==> config.mk <==
export PLATFORM = ihp-sg13g2
export DESIGN_NAME = fifo_word_packer
export DESIGN_NICKNAME = d
export VERILOG_FILES = /design/src/rtl/fifo_pack_pkg.sv /design/src/rtl/fifo_word_packer.sv
export SDC_FILE = /design/constraint.sdc
export NUM_CORES = 1
export LEC_CHECK = 0
export BUFFER_PORTS_ARGS = -buffer_cell sg13g2_buf_2
export CAP_MARGIN = 20
export CORE_ASPECT_RATIO = 0.9
export CORE_MARGIN = 20
export CORE_UTILIZATION = 28
export DETAILED_ROUTE_END_ITERATION = 10
export GPL_TIMING_DRIVEN = 0
export PLACE_DENSITY_LB_ADDON = 0.3
export SYNTH_ARGS = -nofsm -noshare
export SYNTH_HDL_FRONTEND = slang
export SYNTH_SLANG_ARGS = --single-unit
==> constraint.sdc <==
create_clock -name clk -period 2.4 [get_ports clk]
set_input_delay 0.48 -clock clk [delete_from_list [all_inputs] [get_ports clk]]
set_output_delay 0.48 -clock clk [all_outputs]
set_load 0.02 [all_outputs]
==> src/rtl/fifo_pack_pkg.sv <==
// Shared types and defaults for the FIFO word packer.
package fifo_pack_pkg;

  typedef enum logic {
    COLLECT = 1'b0,
    OUTPUT  = 1'b1
  } pack_state_e;

  localparam int PACK_WIDTH = 8;
  localparam int PACK_LANES = 4;

endpackage

==> src/rtl/fifo_word_packer.sv <==
// Drains a registered-read FIFO and packs LANES consecutive entries into one
// word, with flush support for partial words and a valid/ready output.
module fifo_word_packer
  import fifo_pack_pkg::*;
#(
  parameter int WIDTH = PACK_WIDTH,
  parameter int LANES = PACK_LANES
) (
  input  logic                       clk,
  input  logic                       rst,
  input  logic                       fifo_empty,
  input  logic [WIDTH-1:0]           fifo_rd_data,
  output logic                       fifo_pop,
  input  logic                       flush,
  output logic [WIDTH*LANES-1:0]     out_data,
  output logic [$clog2(LANES+1)-1:0] out_count,
  output logic                       out_valid,
  input  logic                       out_ready
);

  localparam int CW = $clog2(LANES+1);
  localparam logic [CW-1:0] FULL = CW'(LANES);

  pack_state_e            state;
  logic [CW-1:0]          issued;
  logic [CW-1:0]          captured;
  logic [CW-1:0]          captured_next;
  logic                   pend;
  logic                   flush_req;
  logic                   flush_pending;
  logic                   go_full;
  logic                   go_flush;
  logic                   accept;
  logic [WIDTH-1:0]       lane_q [LANES];
  logic [WIDTH*LANES-1:0] lanes_next;

  always_comb begin
    flush_pending = flush_req | flush;
    fifo_pop      = !rst && (state == COLLECT) && !fifo_empty &&
                    (issued < FULL) && !flush_pending;
    captured_next = captured + CW'(pend);
    go_full       = (state == COLLECT) && (captured_next == FULL);
    // Flush waits until any in-flight byte has landed in its lane.
    go_flush      = (state == COLLECT) && flush_pending &&
                    (captured != '0) && !pend;
    accept        = (state == OUTPUT) && out_valid && out_ready;
  end

  for (genvar g = 0; g < LANES; g++) begin : g_lane
    localparam logic [CW-1:0] IDX = CW'(g);
    logic hit;
    assign hit = pend && (captured == IDX);
    // Next-lane view lets the final capture and the word load share one edge.
    assign lanes_next[g*WIDTH +: WIDTH] = hit ? fifo_rd_data : lane_q[g];

    always_ff @(posedge clk) begin
      if (rst || accept) begin
        lane_q[g] <= '0;
      end else if (hit) begin
        lane_q[g] <= fifo_rd_data;
      end
    end
  end

  always_ff @(posedge clk) begin
    if (rst) begin
      state     <= COLLECT;
      issued    <= '0;
      captured  <= '0;
      pend      <= 1'b0;
      flush_req <= 1'b0;
      out_data  <= '0;
      out_count <= '0;
      out_valid <= 1'b0;
    end else begin
      case (state)
        COLLECT: begin
          pend     <= fifo_pop;
          captured <= captured_next;
          if (fifo_pop) begin
            issued <= issued + CW'(1);
          end
          if (flush && ((captured != '0) || pend)) begin
            flush_req <= 1'b1;
          end
          if (go_full || go_flush) begin
            state     <= OUTPUT;
            out_valid <= 1'b1;
            out_data  <= lanes_next;
            out_count <= captured_next;
          end
        end
        OUTPUT: begin
          if (out_ready) begin
            state     <= COLLECT;
            out_valid <= 1'b0;
            issued    <= '0;
            captured  <= '0;
            flush_req <= 1'b0;
          end
        end
        default: state <= COLLECT;
      endcase
    end
  end

endmodule

# Yosys cells after proc, flatten, opt, wreduce, memory -nomap -nowiden
# Memories as Yosys holds them, arrays and structs flattened. A register that Yosys moved wholly into a read port is not among the register bits.
# Cells that the tools add are included.
[classes]
n_addsub = 2
magnitude_cmp = 1
eq_ne = 8
muxes = 30
n_bitwise = 6
reduce_logical = 28
[ops]
columns = ["op", "count"]
rows = [
  ["8-bit 2-to-1 mux", 4],
  ["1-bit 2-to-1 mux", 19],
  ["1-bit logical AND", 15],
  ["3-bit one-hot mux with 2 select lines", 2],
  ["2-bit AND reduction", 4],
  ["3-bit by 2-bit == test with 1-bit output (second input constant)", 2],
  ["3-bit 2-to-1 mux", 2],
  ["1-bit one-hot mux with 2 select lines", 3],
  ["1-bit OR", 5],
  ["1-bit logical NOT", 4],
  ["2-bit by 1-bit inequality test with 1-bit output (second input constant)", 2],
  ["2-bit inequality test (second input constant)", 2],
  ["3-bit by 1-bit adder with 3-bit output", 1],
  ["3-bit by 1-bit adder with 3-bit output (second input constant)", 1],
  ["3-bit by 1-bit == test with 1-bit output (second input constant)", 1],
  ["3-bit == test (second input constant)", 1],
  ["3-bit logical NOT", 1],
  ["1-bit logical OR", 3],
  ["3-bit less-than comparator (second input constant)", 1],
  ["3-bit nonzero test", 1],
  ["1-bit inverter", 1],
]
[word_totals]
regBits = 13
mem_bits_rw = 32
inputBits = 13
mem_count = 1
[mem_list]
columns = ["name", "words", "width", "read_ports", "rd_clocked_by_memory_dff", "write_ports", "line", "text"]
rows = [
  ["lane_q", 4, 8, 4, 4, 4, "fifo_word_packer.sv:34", "logic [WIDTH-1:0] lane_q [LANES];"],
]

# Logic depth before layout (Yosys ltp)
# Gate-level depths: netlist (run 1).
[logic_depth]
ltp_word = 7
depth_mapped = 10
depth_no_buf = 6

# Worst setup path after synthesis (run 1)
# Ideal clock, no wire load.
[synth_path]
path_type = "input port to output port"
start = "input rst"
end = "output fifo_pop"
arrival_ns = 0.992
required_ns = 1.920
path_slack_ns = 0.928
stages = 4
cell_sequence = "buf_1 nor4_1 nand2_1 inv_1"
[synth_between]
elab_chain_len = 5
[synth_lines]
columns = ["element", "line", "text"]
rows = [
  ["start, declared", "fifo_word_packer.sv:10", "input logic rst,"],
  ["1-bit logical NOT", "fifo_word_packer.sv:39", "fifo_pop = !rst && (state == COLLECT) && !fifo_empty &&"],
  ["1-bit logical AND (3 in a row)", "fifo_word_packer.sv:39", ""],
  ["1-bit logical AND", "fifo_word_packer.sv:40", "(issued < FULL) && !flush_pending;"],
  ["end, declared", "fifo_word_packer.sv:13", "output logic fifo_pop,"],
]
# Every way passes these cells.

# Worst setup path after layout (run 1)
[layout_path]
start = "register captured[0]"
end = "register out_data[23] (read register of lane_q)"
[layout_between]
elab_chain_len = 5
[layout_lines]
columns = ["element", "line", "text"]
rows = [
  ["start, declared", "fifo_word_packer.sv:26", "logic [CW-1:0] captured;"],
  ["start signal, assigned", "fifo_word_packer.sv:79", "captured <= captured_next;"],
  ["3-bit by 1-bit adder with 3-bit output / 3-bit nonzero test (equally long branches)", "fifo_word_packer.sv:41, fifo_word_packer.sv:45", ""],
  ["3-bit == test / 1-bit logical AND (equally long branches)", "fifo_word_packer.sv:42, fifo_word_packer.sv:44", ""],
  ["1-bit logical AND, on equally long branches", "fifo_word_packer.sv:42, fifo_word_packer.sv:45", ""],
  ["1-bit logical OR *", "fifo_word_packer.sv:86", "if (go_full || go_flush) begin"],
  ["2-bit AND reduction (no line) *", "--", ""],
  ["end, declared", "fifo_word_packer.sv:15", "output logic [WIDTH*LANES-1:0] out_data,"],
]
# Mark *: on every way between the ends. The rest lies on a longest branch, timed or not.
# A chain may end at the register's enable or synchronous reset.

==> results of run 1 <==
## path summary, 6_finish.rpt
kind         cells after the start  slack [ns]      endpoint
min                              2        0.28     flush_req
min reg2reg                      2        0.28     flush_req
max                             12        0.21  out_data[23]
max reg2reg                     12        0.21  out_data[23]
## flip-flops by register name, indices dropped and copies added, names as in the netlist
register   cells
lane_q        32
out_data      32
captured       3
issued         3
out_count      3
flush_req      1
out_valid      1
pend           1
state          1
## worst max-delay path, cell delays in order (launching register included)
cell      delay (ns)
dfrbpq_1        0.18
buf_8           0.07
buf_1           0.14
nor2_2          0.11
buf_1           0.18
a22oi_1         0.12
o21ai_1         0.17
buf_8           0.12
buf_1           0.30
buf_16          0.16
buf_1           0.23
mux2_1          0.22
nor2b_1         0.07
## cells in the final DEF, fill, tap and decap left out
cell,Yosys,routed
dfrbpq_1,77,77
tiehi,1,77
buf_2,1,49
mux2_1,40,40
buf_1,13,33
nor2b_1,31,31
nand3_1,23,23
o21ai_1,23,23
a21oi_1,23,23
nand2_1,22,22
and2_1,19,19
buf_16,2,18
nor2_1,11,11
nand2b_1,9,9
inv_1,4,7
buf_8,6,7
nor3_1,3,3
nand3b_1,2,2
xnor2_1,2,2
and3_1,1,1
a21o_1,1,1
nor4_1,1,1
nor2_2,1,1
a22oi_1,1,1
or4_1,1,1
buf_4,1,1
xor2_1,1,1
or2_1,1,1
## area by class of cell
type	instances	area share
clock buffer	17	0.08970
sequential	77	0.4516
clock inverter	3	0.001955
timing repair buffer	68	0.06950
buffer	23	0.04192
multi-input combinational	216	0.2758
tie	77	0.06690
inverter	4	0.002606
## cell families (layout without fill, tap and decap cells)
group | after synthesis | in the layout | synth area share
AND/OR/NAND/NOR | 125 | 125 | 0.1695
flip-flops | 77 | 77 | 0.5843
AO/OA/AOI/OAI | 48 | 48 | 0.06829
multiplexers | 40 | 40 | 0.1124
buffers and inverters | 27 | 115 | 0.05762
XOR/XNOR | 3 | 3 | 0.006745
other | 1 | 77 | 0.001124
## layer usage
metal / vias to the layer above / global-route usage / part of all wire
Metal1: 1395 / - / -
Metal2: 1055 / 0.1069 / 0.51
Metal3: 8 / 0.08266 / 0.49
Metal4: 0 / 0 / 0.0053
Metal5: - / 0 / 0
## power by group
group	switching [mW]	internal (mW)	total, mW
clock	0.412	1.00	1.41
combinational	0.0770	0.0560	0.133
sequential	0.00683	1.76	1.77
total	0.496	2.82	3.31
## through the flow
step           area [um^2]  setup slack, ns  hold slack, ns  total power, mW  instances
3_5_place_dp          7588           0.1937          0.2775            1.916        465
4_1_cts               8354           0.1845          0.2840            3.341        485
2_1_floorplan         7007           0.9284          0.2612            1.870        397
3_3_place_gp          7443           0.7280          0.2750            1.907        445
5_1_grt               8354          0.03846          0.3134            3.407        485
6_report              8354           0.2097          0.2807            3.313        485
==> run summary, run 1 <==
=================================================================================
Maximum net fanout on the critical path                                         8
Final min period                                                         2.190 ns
Total wirelength of the detailed-routed design                           11.99 mm
Post-CTS Hold Buffers                                                           0
Number of sinks driven by the clock tree                                       77
Final Hold Vio Count                                                            0
Aggregate global-route resource usage                                     0.04684
Number of port buffers                                                         48
Peak clock frequency supported by timing                               0.4565 GHz
Detailed-routing wirelength on Metal2                                    6.099 mm
Initial Util                                                               0.2888
Warning count from the yosys run                                                1
TritonCTS Buffers                                                              17
Count leader, synth                                                      dfrbpq_1
Number of gates resized after cts                                               0
Per-cell routed wire length                                              24.72 um
Initial detailed-routing violation count                                       96
Core area                                                              22360 um^2
Biggest area contributors in the synthesized netlist                 dfrbpq_1 58%, mux2_1 11%, nor2b_1 4.4%
CTS clk-pin slew, worst paths                                             0.03 ns
Global placer's final weighted congestion                                  0.4833
Die outline area                                                       36820 um^2
Classification of the worst setup path                                 reg -> reg
Worst-margin pin slew                                                   0.3628 ns
Unique cell type count in the Yosys netlist                                    28
Synth cell count leaders                                             77 x dfrbpq_1, 40 x mux2_1, 31 x nor2b_1
RSZ-0062 raised after global routing                                        false
DPL Wire Length                                                          9.250 mm
Total gr overflow                                                               0
Fraction of final layout cells with drive strength greater than 1          0.1567
Relative max-transition margin                                             0.8553
Remaining antenna violation count after routing                                 0
Vias in the first global route                                               2793
Run status                                                           finished, violations left
Area of all sequential standard cells                                   3772 um^2
Data arrival time at the worst-slack endpoint                             2.36 ns
Utilization after layout                                                   0.3737
Area of the multi-input gates                                           2304 um^2
Number of antenna violations at the first check in global routing               0
Number of rows in the core area                                                37
Worst clock skew                                                      0.008753 ns
Width of the chip                                                        200.1 um
Tightest Hold Check Type                                               reg -> reg
Final period util                                                          0.9126
Post-CTS Setup Inserts                                                          0
Part of the Yosys area used for sequential elements                        0.5843
Height of the die                                                        184.1 um
Final-stage net count                                                         497
Critical path launch point type                                          register
Layout overhead on the synthesized area                                    29.40%
Power per cell area                                                  396.6 nW/um^2
Amount of wire on Metal4 after detailed routing                             63 um
Number of buffers on the longest clock path                                     2
Via density per instance                                                    5.068
Maximum ir drop on the vdd rail                                           2555 uV
Required time reported for the critical path endpoint                     2.57 ns
Reg-to-Reg Start                                                      captured[0]
DR WL Metal3                                                             5.826 mm
Seq cells post-synth                                                           77
Number of standard cells after synthesis                                      321
Critical Path Sink Type                                                  register
Hold Startpoint                                                         flush_req
Clock Tree Root                                                             buf_8
Count of final setup violators                                                  0
# diodes                                                                        0
Global-route wire length before repair                                   18.64 mm
CTS tree                                                                     done
Tapcells inserted                                                               0
Total of fill cells in the finished design                                   1428
First element of the critical path                                    captured[0]
Violated checks                                                      fanout limit
Leakage power                                                            922.4 nW
Max cap viols                                                                   0
Overall via count from detail_route                                          2458
Leading register cell type out of synthesis                              dfrbpq_1
Area share of the largest cell type after synthesis                        0.5843
I/O pin count                                                                  50
Mapped Area                                                             6456 um^2
Final Max Slew Viols                                                            0
Deepest level of the CTS H-tree                                                 4
Final sum of negative setup slack                                            0 ns
Largest net degree at the start of global routing                              17
Clock Latency Late Sink                                                   0.30 ns
Cell taking the most area after synthesis                                dfrbpq_1
Number of optimization iterations in the first detailed-route pass              4
Avg Synthesized Cell Area                                              20.11 um^2
Pins over their fanout limit                                                    1
Residual DRC count                                                              0
=================================================================================
No activity file was read; power rests on OpenSTA's default activity.
==> inputs of run 2 (changes only) <==
- CORE_UTILIZATION: 28 -> 40
==> run 2 against run 1 <==
Effect of this change: the run still ends with fanout limit unresolved; global-route usage up 1.2 points; worst setup slack improved by 0.011 ns; via count is 2.8% higher; clock power fell by 40%; combinational power about the same; final cell count stayed put; clock skew shrank 0.0056 ns; critical path depth unchanged; sequential power about the same; sequential share of layout area increased by 2.0 points; largest cell class unchanged.
==> run summary, run 2 (synthesized netlist as in run 1, its figures left out) <==
=================================================================================
TritonCTS Buffers                                                              17   unchanged
Finished Cell Area                                                      7996 um^2   -4.3%
Max cap viols                                                                   0   unchanged
Fraction of power spent switching nets                                     0.1544   +0.004718
Fraction of power consumed by the clock network                             0.308   -0.118
Total of fill cells in the finished design                                    897   -37%
Relative max-transition margin                                             0.8625   +0.007158
Width of the chip                                                        173.9 um   -13%
I/O pin count                                                                  50   unchanged
Run status                                                           finished, violations left
Number of rows in the core area                                                31   -16%
Overall via count from detail_route                                          2527   +2.8%
Classification of the worst setup path                                 reg -> reg
Tightest Hold Check Type                                               reg -> reg
Initial detailed-routing violation count                                       86   -10%
Core area                                                              15640 um^2   -30%
Height of the die                                                        160.5 um   -13%
NetSw                                                                   0.4235 mW   -15%
Share of total power in combinational logic                                 0.048   +0.008
Number of gates resized after cts                                               0   unchanged
Deepest level of the CTS H-tree                                                 4   unchanged
Number of sinks driven by the clock tree                                       77   unchanged
Worst-margin pin slew                                                   0.3448 ns   -0.01795 ns
Global placer's final weighted congestion                                  0.5081   +5.1%
Vias in the first global route                                               2832   +1.4%
Peak clock frequency supported by timing                               0.4589 GHz   +0.51%
Tapcells inserted                                                               0   unchanged
Total wirelength of the detailed-routed design                           11.67 mm   -2.7%
Maximum ir drop on the vdd rail                                           2100 uV   -18%
Critical path launch point type                                          register
Initial Util                                                               0.4129   +0.1241
Placement-stage cell area                                               7588 um^2   unchanged
Cell with the largest stage delay on the worst path                         buf_1
Final Hold Vio Count                                                            0   unchanged
Power per cell area                                                  343.0 nW/um^2   -13%
Residual DRC count                                                              0   unchanged
Final period util                                                          0.9080   -0.004671
Number of port buffers                                                         48   unchanged
Clock Latency Late Sink                                                   0.33 ns   +0.03 ns
Die outline area                                                       27920 um^2   -24%
Largest stage delay on the critical path                                  0.29 ns   about the same
Per-cell routed wire length                                              24.06 um   -2.7%
Total gr overflow                                                               0   unchanged
# diodes                                                                        0   unchanged
Layout overhead on the synthesized area                                    23.86%
Maximum net fanout on the critical path                                         8   unchanged
Post-CTS Hold Buffers                                                           0   unchanged
Buffers plus inverters on the worst setup path                                  7   unchanged
Final sum of negative setup slack                                            0 ns   unchanged
Overall Power                                                            2.743 mW   -17%
Required time reported for the critical path endpoint                     2.61 ns   +0.04 ns
Data arrival time at the worst-slack endpoint                             2.39 ns   +0.03 ns
Remaining antenna violation count after routing                                 0   unchanged
Number of buffers on the longest clock path                                     2   unchanged
DPL Wire Length                                                          8.962 mm   -3.1%
Sequential Power Share                                                      0.643   +0.110
RSZ-0062 raised after global routing                                        false
Global-route wire length before repair                                   18.14 mm   -2.7%
CTS tree                                                                     done
Number of antenna violations at the first check in global routing               0   unchanged
Pins over their fanout limit                                                    1   unchanged
Crit-path most repeated cell                                                buf_1
Cell class contributing the biggest share of worst-path delay        buffers and inverters
Violated checks                                                      fanout limit
Commonest non-fill, non-tap cells in the layout                      77 x dfrbpq_1, 77 x tiehi, 49 x buf_2
Number of optimization iterations in the first detailed-route pass              4   unchanged
Aggregate global-route resource usage                                     0.05861   +0.01178
Fraction of final layout cells with drive strength greater than 1          0.1567   unchanged
Count of final setup violators                                                  0   unchanged
Clock Tree Root                                                             buf_4
Via density per instance                                                    5.210   +2.8%
Largest net degree at the start of global routing                              17   unchanged
Post-CTS Setup Inserts                                                          0   unchanged
Final-stage net count                                                         497   unchanged
Leakage power                                                            520.9 nW   -44%
Worst clock skew                                                      0.003195 ns   -0.005558 ns
Final min period                                                         2.179 ns   -0.01121 ns
Cell-internal power                                                      2.319 mW   -18%
Critical Path Sink Type                                                  register
CP Cell Sequence                                                     buf_8 > buf_1 > nor2_2 > buf_1 > a22oi_1 > o21ai_1 > buf_8 > buf_1 > buf_16 > buf_1 > mux2_1 > nor2b_1
Top Registers                                                        lane_q x32, out_data x32
CTS clk-pin slew, worst paths                                             0.03 ns   about the same
Final Max Slew Viols                                                            0   unchanged
=================================================================================
## run 2: changes by cell type in the layout (fill, tap and decap cells not counted)
| cell | before | now |
|---|---|---|
| buf_16 | 18 | 2 |
| buf_8 | 7 | 22 |
| buf_4 | 1 | 2 |
## run 2: power groups by stage
stage	sequential, mW	combinational [mW]	clock (mW)
final	1.76	0.133	0.846
after global routing	1.76	0.147	0.911
after CTS	1.76	0.132	0.866
after detailed placement	1.78	0.131	0
after global placement	1.78	0.122	0
after floorplan	1.78	0.0874	0
## run 2: stage by stage
step / util / setup WS (ns) / hold slack [ns] / instances
finish: 0.5114 / 0.2209 / 0.2855 / 485
global route: 0.5114 / 0.09781 / 0.3157 / 485
CTS: 0.5114 / 0.2140 / 0.2895 / 485
detailed placement: 0.4853 / 0.2337 / 0.2799 / 465
global placement: 0.4760 / 0.7416 / 0.2747 / 445
floorplan: - / 0.9284 / 0.2612 / 397
## run 2: metal layers
metal	track usage	vias to the layer above	wire length (um)
Metal4	0	0	84
Metal1	-	1398	-
Metal5	0	-	0
Metal2	0.1344	1106	6104
Metal3	0.1031	23	5482
## run 2: layout make-up
class / count / area [um^2] / share of cell area
timing repair buffer: 68 / 580.6 / 0.07261
multi-input combinational: 216 / 2304 / 0.2882
clock buffer: 17 / 391.9 / 0.04901
buffer: 23 / 350.2 / 0.04379
sequential: 77 / 3772 / 0.4717
tie: 77 / 558.8 / 0.06989
inverter: 4 / 21.77 / 0.002723
clock inverter: 3 / 16.33 / 0.002042
## run 2: worst reg2reg max path: stages (launching register included)
cell and delay (ns):
dfrbpq_1 0.18, buf_8 0.07, buf_1 0.14, nor2_2 0.11
buf_1 0.17, a22oi_1 0.14, o21ai_1 0.15, buf_8 0.11
buf_1 0.29, buf_16 0.16, buf_1 0.23, mux2_1 0.22
nor2b_1 0.07
## run 2: worst paths after layout
path / start / end / slack, ns / cells past startpoint
worst min-delay path: issued[2] / issued[2] / 0.29 / 2
worst max-delay path: captured[0] / out_data[19] / 0.22 / 12
worst min register to register: issued[2] / issued[2] / 0.29 / 2
worst max register to register: captured[0] / out_data[19] / 0.22 / 12
==> inputs of run 3 (changes only) <==
- ABC_AREA: unset -> 1
- CTS_CLUSTER_DIAMETER: unset -> 150
==> run 3 against run 2 <==
Effect of this change: the run still ends with fanout limit unresolved; hold slack gained 0.0073 ns; die area grew 1.5%; via count grew 15%; design area grew 1.5%; first-iteration DRC count grew 27%; clock-buffer cell count is the same; combinational power grew 46%; sequential power grew 3%; global-route usage grew 0.18 points.
==> run summary, run 3 <==
=================================================================================
Worst-margin pin slew                                                   0.2732 ns   -0.07166 ns
Max cap viols                                                                   0   unchanged
Crit-path most repeated cell                                                buf_1
Destination of the worst register-to-register timing path            out_data[16]
First element of the critical path                                          state
Global-route wire length before repair                                   19.15 mm   +5.6%
Global placer's final weighted congestion                                  0.5050   -0.61%
Post-CTS Setup Inserts                                                          0   unchanged
Relative max-transition margin                                             0.8911   +0.02858
Peak clock frequency supported by timing                               0.5631 GHz   +23%
Final min period                                                         1.776 ns   -0.4034 ns
Clock Latency Late Sink                                                   0.34 ns   about the same
Critical Path Stages                                                           13   +1
Largest net degree at the start of global routing                              17   unchanged
CTS tree                                                                     done
Commonest non-fill, non-tap cells in the layout                      90 x nor2_1, 82 x inv_1, 77 x dfrbpq_1, 77 x tiehi, 73 x nand2_1
Total wirelength of the detailed-routed design                           11.95 mm   +2.4%
Power per cell area                                                  351.5 nW/um^2   +2.5%
Via density per instance                                                    4.807   -7.7%
Critical Path Sink Type                                                  register
Maximum ir drop on the vdd rail                                           3696 uV   +76%
Initial detailed-routing violation count                                      109   +27%
CTS clk-pin slew, worst paths                                             0.03 ns   about the same
Number of non-filler instances in the completed layout                        605   +25%
Seq cells post-synth                                                           77   unchanged
I/O pin count                                                                  50   unchanged
Cell with the largest stage delay on the worst path                         buf_1
Area share of the largest cell type after synthesis                        0.5729   -0.01143
Run status                                                           finished, violations left
Number of sinks driven by the clock tree                                       77   unchanged
# diodes                                                                        0   unchanged
Die outline area                                                       28340 um^2   +1.5%
Placed insts                                                                  585   +26%
Required time reported for the critical path endpoint                     2.61 ns   about the same
Tapcells inserted                                                               0   unchanged
Pins over their fanout limit                                                    1   unchanged
Finished Cell Area                                                      8112 um^2   +1.5%
Deepest level of the CTS H-tree                                                 4   unchanged
Number of gates resized after cts                                               0   unchanged
Final worst setup slack                                                 0.6242 ns   +0.4034 ns
CP Cell Sequence                                                     buf_2 > buf_1 > nor2_1 > nand3_1 > buf_2 > buf_1 > nand2_2 > inv_2 > buf_1 > buf_4 > buf_1 > nor2_1 > nor2_1
R2R Setup Slk                                                             0.62 ns   +0.40 ns
Post-CTS Hold Buffers                                                           0   unchanged
Unique cell type count in the Yosys netlist                                    23   -18%
Utilization after layout                                                   0.5133   +0.001887
Remaining antenna violation count after routing                                 0   unchanged
Height of the die                                                        161.7 um   +0.74%
Count of final setup violators                                                  0   unchanged
Pre-CTS setup slack                                                     0.4008 ns   +0.1671 ns
Number of optimization iterations in the first detailed-route pass              4   unchanged
Violated checks                                                      fanout limit
Number of antenna violations at the first check in global routing               0   unchanged
Total gr overflow                                                               0   unchanged
Final sum of negative setup slack                                            0 ns   unchanged
Tightest hold margin                                                    0.2928 ns   +0.007310 ns
Crit path capture                                                    out_data[16]
Final Max Slew Viols                                                            0   unchanged
Synth cell count leaders                                             90 x nor2_1, 79 x inv_1, 77 x dfrbpq_1, 73 x nand2_1, 40 x nand3_1
RSZ-0062 raised after global routing                                        false
Core area                                                              15810 um^2   +1.1%
Leading register cell type out of synthesis                              dfrbpq_1
Cell taking the most area after synthesis                                dfrbpq_1
Overall Power                                                            2.851 mW   +4.0%
Tightest Hold Check Type                                               reg -> reg
Clock Tree Root                                                             buf_4
Aggregate global-route resource usage                                     0.06037   +0.001756
Register-to-Register Path Depth                                                13   +1
Count leader, synth                                                        nor2_1
Mapped Area                                                             6584 um^2   +2.0%
Number of port buffers                                                         49   +2.1%
Final-stage net count                                                         617   +24%
Number of standard cells after synthesis                                      443   +38%
Hold Path Cell Cnt                                                              2   unchanged
Leakage power                                                            510.0 nW   -2.1%
TritonCTS Buffers                                                              17   unchanged
Biggest area contributors in the synthesized netlist                 dfrbpq_1 57%, nor2_1 9.9%, nand2_1 8.0%
Largest stage delay on the critical path                                  0.20 ns   -0.09 ns
Avg Synthesized Cell Area                                              14.86 um^2   -26%
Fraction of final layout cells with drive strength greater than 1          0.1438   -0.01290
Worst clock skew                                                      0.003652 ns   +0.0004569 ns
Initial Util                                                               0.4166   +0.003743
Width of the chip                                                        175.2 um   +0.76%
Number of buffers on the longest clock path                                     2   unchanged
Number of rows in the core area                                                31   unchanged
Per-cell routed wire length                                              19.74 um   -18%
Residual DRC count                                                              0   unchanged
Placement-stage cell area                                               7704 um^2   +1.5%
Critical path launch point type                                          register
Most common library cell in the layout ignoring fill and taps              nor2_1
Maximum net fanout on the critical path                                         8   unchanged
DPL Wire Length                                                          9.486 mm   +5.8%
Final Hold Vio Count                                                            0   unchanged
Classification of the worst setup path                                 reg -> reg
Cell class contributing the biggest share of worst-path delay        buffers and inverters
Data arrival time at the worst-slack endpoint                             1.99 ns   -0.40 ns
Warning count from the yosys run                                                1   unchanged
Overall via count from detail_route                                          2908   +15%
Layout overhead on the synthesized area                                    23.20%
Final period util                                                          0.7399   -0.1681
Vias in the first global route                                               3144   +11%
Part of the Yosys area used for sequential elements                        0.5729   -0.01143
Reg-to-Reg Start                                                            state
Buffers plus inverters on the worst setup path                                  8   +1
Top Registers                                                        lane_q x32, out_data x32
=================================================================================
[run 3: metal layers]
metal,GRT usage,routed length (um),part of all wire
Metal4,0,110,0.0092
Metal2,0.1475,6222,0.52
Metal5,0,0,0
Metal3,0.09962,5611,0.47
[run 3: layout make-up]
class                   instances  area (um^2)
clock buffers                  17        391.9
inverters                      80        437.3
flip-flops and latches         77         3772
repair buffers                 66        567.9
clock inverters                 3        16.33
fillers                       964         7693
plain buffers                  16        163.3
multi-input cells             269         2204
tie cells                      77        558.8
[run 3: logic make-up after synthesis]
family,count (synthesis),share of synthesized area
flops,77,0.5729
simple gates,228,0.2745
buf+inv,96,0.09121
compound gates,39,0.05593
other cells,1,0.001102
xor+xnor,2,0.004409
[run 3: worst min path at each step]
stage | start | to | slack (ns)
6_report | lane_q[1][3] | lane_q[1][3] | 0.29
5_1_grt | out_count[2] | out_count[2] | 0.31
4_1_cts | lane_q[1][4] | lane_q[1][4] | 0.29
3_5_place_dp | lane_q[1][4] | lane_q[1][4] | 0.28
3_3_place_gp | issued[1] | issued[1] | 0.28
2_1_floorplan | issued[1] | issued[1] | 0.26
[run 3: where the power goes]
part           switching [mW]  internal [mW]
Clock                   0.335          0.506
Sequential             0.0152           1.80
Combinational           0.125         0.0689
Total                   0.476           2.38
[run 3: worst register-to-register path: cells and delay by family (launching register included)]
| kind | cells | stage delay, ns |
|---|---|---|
| AND/OR/NAND/NOR | 5 | 0.37 |
| flip-flops | 1 | 0.17 |
| buffers and inverters | 8 | 1.11 |
